## config.mk

```make
export PLATFORM = asap7
export DESIGN_NAME = muldiv_unit
export DESIGN_NICKNAME = d
export VERILOG_FILES = /design/src/rtl/muldiv_pkg.sv /design/src/rtl/muldiv_divider.sv /design/src/rtl/muldiv_unit.sv
export SDC_FILE = /design/constraint.sdc
export NUM_CORES = 2
export LEC_CHECK = 0
export ABC_AREA = 1
export BUFFER_PORTS_ARGS = -buffer_cell BUFx2_ASAP7_75t_R
export CORE_AREA = 3 3 58.4 58.6
export CORNER = TC
export DETAILED_ROUTE_END_ITERATION = 16
export DIE_AREA = 0 0 61.4 61.6
export PLACE_DENSITY = 0.45
export SYNTH_ARGS = -nofsm -noshare
export SYNTH_HDL_FRONTEND = slang
export SYNTH_SLANG_ARGS = --single-unit
```

## constraint.sdc

```tcl
# times in ps, capacitances in fF
create_clock -name clk -period 2500 [get_ports clk]
set_clock_uncertainty 5 [all_clocks]
set_input_delay 500 -clock clk [delete_from_list [all_inputs] [get_ports clk]]
set_output_delay 500 -clock clk [all_outputs]
set_load 1 [all_outputs]
```

## src/rtl/muldiv_pkg.sv

```systemverilog
// muldiv_pkg: shared op/state encodings and op predicates for the RV32M execute unit
package muldiv_pkg;
    typedef enum logic [2:0] {
        OP_MUL    = 3'b000,
        OP_MULH   = 3'b001,
        OP_MULHSU = 3'b010,
        OP_MULHU  = 3'b011,
        OP_DIV    = 3'b100,
        OP_DIVU   = 3'b101,
        OP_REM    = 3'b110,
        OP_REMU   = 3'b111
    } op_e;

    typedef enum logic [1:0] {S_IDLE, S_MUL, S_DIV, S_DONE} state_e;

    function automatic logic is_signed_a(input op_e op);
        return op == OP_MULH || op == OP_MULHSU || op == OP_DIV || op == OP_REM;
    endfunction

    function automatic logic is_signed_b(input op_e op);
        return op == OP_MULH || op == OP_DIV || op == OP_REM;
    endfunction

    function automatic logic is_rem(input op_e op);
        return op == OP_REM || op == OP_REMU;
    endfunction
endpackage

```

## src/rtl/muldiv_divider.sv

```systemverilog
// muldiv_divider: iterative unsigned restoring divider, one quotient bit per cycle
// Ports: clk, rst (async, active-high), start (load operands and run first iteration),
// flush (abandon), dividend/divisor (unsigned), done (all XLEN bits produced),
// quotient/remainder (unsigned, valid while done).
module muldiv_divider
    import muldiv_pkg::*;
#(
    parameter int XLEN = 32
) (
    input  logic            clk,
    input  logic            rst,
    input  logic            start,
    input  logic            flush,
    input  logic [XLEN-1:0] dividend,
    input  logic [XLEN-1:0] divisor,
    output logic            done,
    output logic [XLEN-1:0] quotient,
    output logic [XLEN-1:0] remainder
);
    localparam int CW = $clog2(XLEN + 1);

    logic [XLEN-1:0] rem_q, quo_q, dvs_q, rem_i, quo_i, dvs_i;
    logic [XLEN:0]   shifted, diff;
    logic [CW-1:0]   cnt;
    logic            run;

    // The start edge already performs the first iteration so that XLEN
    // iterations finish XLEN edges after the start edge.
    always_comb begin
        rem_i   = start ? '0 : rem_q;
        quo_i   = start ? dividend : quo_q;
        dvs_i   = start ? divisor : dvs_q;
        shifted = {rem_i, quo_i[XLEN-1]};
        diff    = shifted - {1'b0, dvs_i};
    end

    always_ff @(posedge clk or posedge rst) begin
        if (rst) begin
            rem_q <= '0;
            quo_q <= '0;
            dvs_q <= '0;
            cnt   <= '0;
            run   <= 1'b0;
        end else if (flush) begin
            cnt <= '0;
            run <= 1'b0;
        end else if (start || (run && cnt != '0)) begin
            rem_q <= diff[XLEN] ? shifted[XLEN-1:0] : diff[XLEN-1:0];
            quo_q <= {quo_i[XLEN-2:0], ~diff[XLEN]};
            dvs_q <= dvs_i;
            cnt   <= start ? CW'(XLEN - 1) : cnt - CW'(1);
            run   <= 1'b1;
        end else if (done) begin
            run <= 1'b0;
        end
    end

    assign done      = run && cnt == '0;
    assign quotient  = quo_q;
    assign remainder = rem_q;
endmodule

```

## src/rtl/muldiv_unit.sv

```systemverilog
// muldiv_unit: multi-cycle RV32M execute unit (MUL/MULH/MULHSU/MULHU/DIV/DIVU/REM/REMU)
// Ports: clk, rst (async, active-high); request in_valid/in_ready with in_op (funct3),
// in_a, in_b, in_tag; flush kills the in-flight op; result out_valid/out_ready with
// out_result and out_tag held stable until handshake; busy while not idle.
module muldiv_unit
    import muldiv_pkg::*;
#(
    parameter int XLEN       = 32,
    parameter int MUL_CYCLES = 2,
    parameter int TAG_W      = 5
) (
    input  logic             clk,
    input  logic             rst,
    input  logic             in_valid,
    output logic             in_ready,
    input  logic [2:0]       in_op,
    input  logic [XLEN-1:0]  in_a,
    input  logic [XLEN-1:0]  in_b,
    input  logic [TAG_W-1:0] in_tag,
    input  logic             flush,
    output logic             out_valid,
    input  logic             out_ready,
    output logic [XLEN-1:0]  out_result,
    output logic [TAG_W-1:0] out_tag,
    output logic             busy
);
    localparam logic [1:0] MUL_INIT = 2'(MUL_CYCLES - 1);

    state_e            state, state_d;
    op_e               op_in, op_q;
    logic              accept, div_start, div_done, q_neg, r_neg, sa, sb, dz, ov;
    logic [1:0]        mul_cnt;
    logic [2*XLEN-1:0] a_ext, b_ext, prod;
    logic [XLEN-1:0]   mul_sel, mul_tail, a_abs, b_abs, corner, div_q, div_r, div_fix;

    assign op_in     = op_e'(in_op);
    assign in_ready  = state == S_IDLE && !flush && !rst;
    assign accept    = in_valid && in_ready;
    assign out_valid = state == S_DONE;
    assign busy      = state != S_IDLE;

    // Sign-extending to the full product width makes the low 2*XLEN bits of a
    // plain multiply correct for every signed/unsigned operand mix.
    always_comb begin
        sa      = is_signed_a(op_in);
        sb      = is_signed_b(op_in);
        a_ext   = {{XLEN{sa & in_a[XLEN-1]}}, in_a};
        b_ext   = {{XLEN{sb & in_b[XLEN-1]}}, in_b};
        prod    = a_ext * b_ext;
        mul_sel = op_in == OP_MUL ? prod[XLEN-1:0] : prod[2*XLEN-1:XLEN];
        dz      = in_b == '0;
        ov      = sa && in_a == {1'b1, {(XLEN-1){1'b0}}} && &in_b;
        corner  = dz ? (is_rem(op_in) ? in_a : '1) : (is_rem(op_in) ? '0 : in_a);
        a_abs   = (sa & in_a[XLEN-1]) ? -in_a : in_a;
        b_abs   = (sb & in_b[XLEN-1]) ? -in_b : in_b;
        div_fix = is_rem(op_q) ? (r_neg ? -div_r : div_r) : (q_neg ? -div_q : div_q);
    end

    generate
        if (MUL_CYCLES == 1) begin : g_nopipe
            assign mul_tail = mul_sel;
        end else begin : g_pipe
            logic [XLEN-1:0] pipe [MUL_CYCLES-1];
            always_ff @(posedge clk or posedge rst) begin
                if (rst) begin
                    for (int i = 0; i < MUL_CYCLES - 1; i++) pipe[i] <= '0;
                end else begin
                    pipe[0] <= mul_sel;
                    for (int i = 1; i < MUL_CYCLES - 1; i++) pipe[i] <= pipe[i-1];
                end
            end
            assign mul_tail = pipe[MUL_CYCLES-2];
        end
    endgenerate

    always_comb begin
        state_d   = state;
        div_start = 1'b0;
        if (flush) begin
            state_d = S_IDLE;
        end else begin
            case (state)
                S_IDLE: if (accept) begin
                    if (!in_op[2]) begin
                        state_d = MUL_CYCLES == 1 ? S_DONE : S_MUL;
                    end else if (dz || ov) begin
                        state_d = S_DONE;
                    end else begin
                        state_d   = S_DIV;
                        div_start = 1'b1;
                    end
                end
                S_MUL:   state_d = mul_cnt == 2'd1 ? S_DONE : S_MUL;
                S_DIV:   state_d = div_done ? S_DONE : S_DIV;
                S_DONE:  state_d = out_ready ? S_IDLE : S_DONE;
                default: state_d = S_IDLE;
            endcase
        end
    end

    always_ff @(posedge clk or posedge rst) begin
        if (rst) state <= S_IDLE;
        else     state <= state_d;
    end

    always_ff @(posedge clk or posedge rst) begin
        if (rst) begin
            op_q       <= OP_MUL;
            q_neg      <= 1'b0;
            r_neg      <= 1'b0;
            mul_cnt    <= '0;
            out_result <= '0;
            out_tag    <= '0;
        end else begin
            if (accept) begin
                op_q    <= op_in;
                out_tag <= in_tag;
                q_neg   <= sa & (in_a[XLEN-1] ^ in_b[XLEN-1]);
                r_neg   <= sa & in_a[XLEN-1];
                mul_cnt <= MUL_INIT;
            end else if (state == S_MUL) begin
                mul_cnt <= mul_cnt - 2'd1;
            end
            if (accept && !in_op[2] && MUL_CYCLES == 1) out_result <= mul_sel;
            else if (accept && in_op[2] && (dz || ov))  out_result <= corner;
            else if (state == S_MUL && state_d == S_DONE) out_result <= mul_tail;
            else if (state == S_DIV && state_d == S_DONE) out_result <= div_fix;
        end
    end

    muldiv_divider #(.XLEN(XLEN)) u_div (
        .clk       (clk),
        .rst       (rst),
        .start     (div_start),
        .flush     (flush),
        .dividend  (a_abs),
        .divisor   (b_abs),
        .done      (div_done),
        .quotient  (div_q),
        .remainder (div_r)
    );
endmodule

```

==> impl_metrics.yaml <==
detailed_routing:
  drc: 0
  drt_first_iter_violations: 1344
  dr_wl_m3_um: 12200
  wire_per_inst_um: 2.97
  totalWireLength_um: 23500
  final_antenna_net_count: 0
  via_per_inst: 7.15
  wl_m4_um: 1770
  m2_length_um: 9070
  vias: 56475
  firstDrtPassIters: 4
setup_path:
  cp_top_family: "adder cells"
  critPathRequiredTime_ps: 2536
  cp-endpoint: "g_pipe.pipe[18]"
  crit_path_end_kind: "flip-flop"
  cp_num_cells: 40
  critPathMaxStageDelay_ps: 77
  critPathLaunchType: "input pin"
  rr_startpoint: "state[0]"
  reg2reg_setup_slack_ps: 1360
  cpMaxStageDelayCell: "BUFx2"
  critical_path_class: "in2reg"
  rr_worst_depth: 25
  cp-startpoint: "in_a[7]"
  cp.arrival_ps: 1779
  path_buf_inv: 9
  path_max_fanout: 38
  timing.rr.end: "u_div.remainder[0]"
sta:
  relSlewSlack_pct: 8.07
  rsz0062_at_grt: "no"
  worst-slew-pin-transition_ps: 294
  clock.fmax_mhz: 574
  final_hold_viol_count: 0
  tns_ps: 0
  finalCritPeriodShare_pct: 69.7
  drv_slew: 0
  fin_crit_ps: 1742
  setup_viol: 0
floorplanning:
  die_area_mm2: 0.00378
  fp.coreArea_mm2: 0.00306
  die_height_um: 61.6
  start_util_pct: 25.0
  rows: 205
  die_x_um: 61.4
  io_pins: 117
finish:
  regArea_um2: 68.2
  drive_gt1_share_pct: 29.2
  nFillCells: 14630
  final_nets: 8376
  syn_to_final_growth_pct: 2.99
  antennaDiodeCount: 0
  multi_input_area_um2: 573
synthesis:
  yosysMostFrequentCell: "INVx1"
  synth_area_leader_cell: "FAx1"
  synth-compound-area-share_pct: 13.0
  synthFlopType: "DFFASRHQNx1"
  synth_simple_gate_area_share_pct: 24.6
  synth_cells: 7252
  yosys_register_bits: 180
  synth_comb_area_leader: "adder cells"
  avgSynthCellArea_um2: 0.105
  synthArstFlopShare_pct: 100
  synth_top_cell_area_share_pct: 27.4
  yosys-top-cells-area: "FAx1 (27%), AND2x2 (14%), INVx1 (12%)"
  ys_seq_area_share_pct: 8.93
  syn_area_um2: 764
  synthTopCellsByCount: "INVx1 (2142), AND2x2 (1182), FAx1 (1025), AO21x1 (440), XOR2x2 (409)"
  synth.distinct_cells: 48
  yosys_warnings: 1
  synth_fa_ha_area_share_pct: 27.6
  synth_xor_area_share_pct: 9.82
global_route:
  grt_overflow: 0
  track_usage_pct: 7.40
  grt_max_degree: 77
  grt_pass1_vias: 53650
  grt_pass1_wl_um: 34200
clock_tree:
  postCtsSetupRepairBufs: 0
  htreeDepth: 4
  numCtsBuffers: 17
  cts_buffer_depth: 2
  path_clk_slew_ps: 14
  cts_tree: "built"
  hold_buffers: 0
  cts_num_sinks: 180
  clock_latency_ps: 71
  cts_resized: 0
  cts_root_buf: "BUFx16f"
placed_design:
  post-dp-hpwl_um: 18800
  place.gp.congestion: 0.602
  io_buffers: 116
hold_path:
  holdCritPathClass: "reg2reg"
run_status:
  outcome: "complete, no violations"
flow_run:
  max_cap_viol_count: 0
==> worst register-to-register path, delay by kind of cell (launching register included) <==
kind | cells | stage delay, ps
AOI/OAI and AO/OA | 13 | 299
xor gates and xnor gates | 1 | 30
buffers and inverters | 4 | 314
DFF | 1 | 90
and+or+nand+nor | 7 | 378
==> placed cells by master (no fill, tap or decap), drive strengths merged, types with 141 or more instances in the layout <==
cell type and instances:
TIEHI 180, AND2 1183, INV 2154, NOR2 369
DFFASRHQN 180, AND3 141, AO21 440, XOR2 409
BUF 220, NAND2 286, FA 1025
==> cells by family (layout without fill, tap and decap cells) <==
| kind of cell | count (synthesis) | in the layout |
|---|---|---|
| buffers and inverters | 2521 | 2377 |
| AND/OR/NAND/NOR | 2085 | 2085 |
| adder cells (fa/ha/maj) | 1038 | 1038 |
| AO/OA/AOI/OAI | 959 | 959 |
| XOR/XNOR | 468 | 468 |
| flip-flops | 180 | 180 |
| other | 1 | 180 |
==> per-layer routing <==
metal	vias up	part of all wire, %	track usage [%]
M7	-	0	0
M6	0	0.0043	0
M5	2	1.8	0.901
M4	228	7.5	1.19
M3	3001	52	16.1
M2	34675	39	17.2
M1	18569	-	-
==> sequential cells by signal, indices dropped and copies added (netlist names) <==
| register | cells |
|---|---|
| g_pipe.pipe | 32 |
| mul_cnt | 2 |
| op_q | 2 |
| out_result | 32 |
| out_tag | 5 |
| q_neg | 1 |
| r_neg | 1 |
| state | 2 |
| u_div.cnt | 6 |
| u_div.dvs_q | 32 |
| u_div.quotient | 32 |
| u_div.remainder | 32 |
| u_div.run | 1 |
==> worst min path at each step <==
stage	from	endpoint	slack (ps)	cells past startpoint
2_1_floorplan	u_div.quotient[23]	u_div.quotient[23]	50	1
3_3_place_gp	u_div.quotient[23]	u_div.quotient[23]	51	1
3_5_place_dp	u_div.quotient[23]	u_div.quotient[23]	52	1
4_1_cts	u_div.quotient[23]	u_div.quotient[23]	52	1
5_1_grt	u_div.quotient[23]	u_div.quotient[23]	52	1
6_report	out_result[27]	out_result[27]	51	1
==> through the flow <==
stage               worst slack (ps)  hold slack [ps]  cell area, um2  instances  util (%)
floorplan                        769             49.8             772       7431         -
global placement                 686             51.4             778       7872      25.4
detailed placement               704             51.9             778       7872      25.4
CTS                              772             51.7             787       7904      25.7
global route                     702             52.1             787       7904      25.7
finish                           758             51.3             787       7904      25.7
==> final cells by class <==
cell class / instances / area share (%)
tie: 180 / 1.00
clock buffer: 22 / 1.04
timing repair buffer: 198 / 2.04
multi-input combinational: 4550 / 72.8
sequential: 180 / 8.67
clock inverter: 10 / 0.213
tap: 617 / 2.29
inverter: 2147 / 11.9
Power is not shown: default switching activity piles up to over one toggle a cycle in this logic, so the estimate is an artifact.
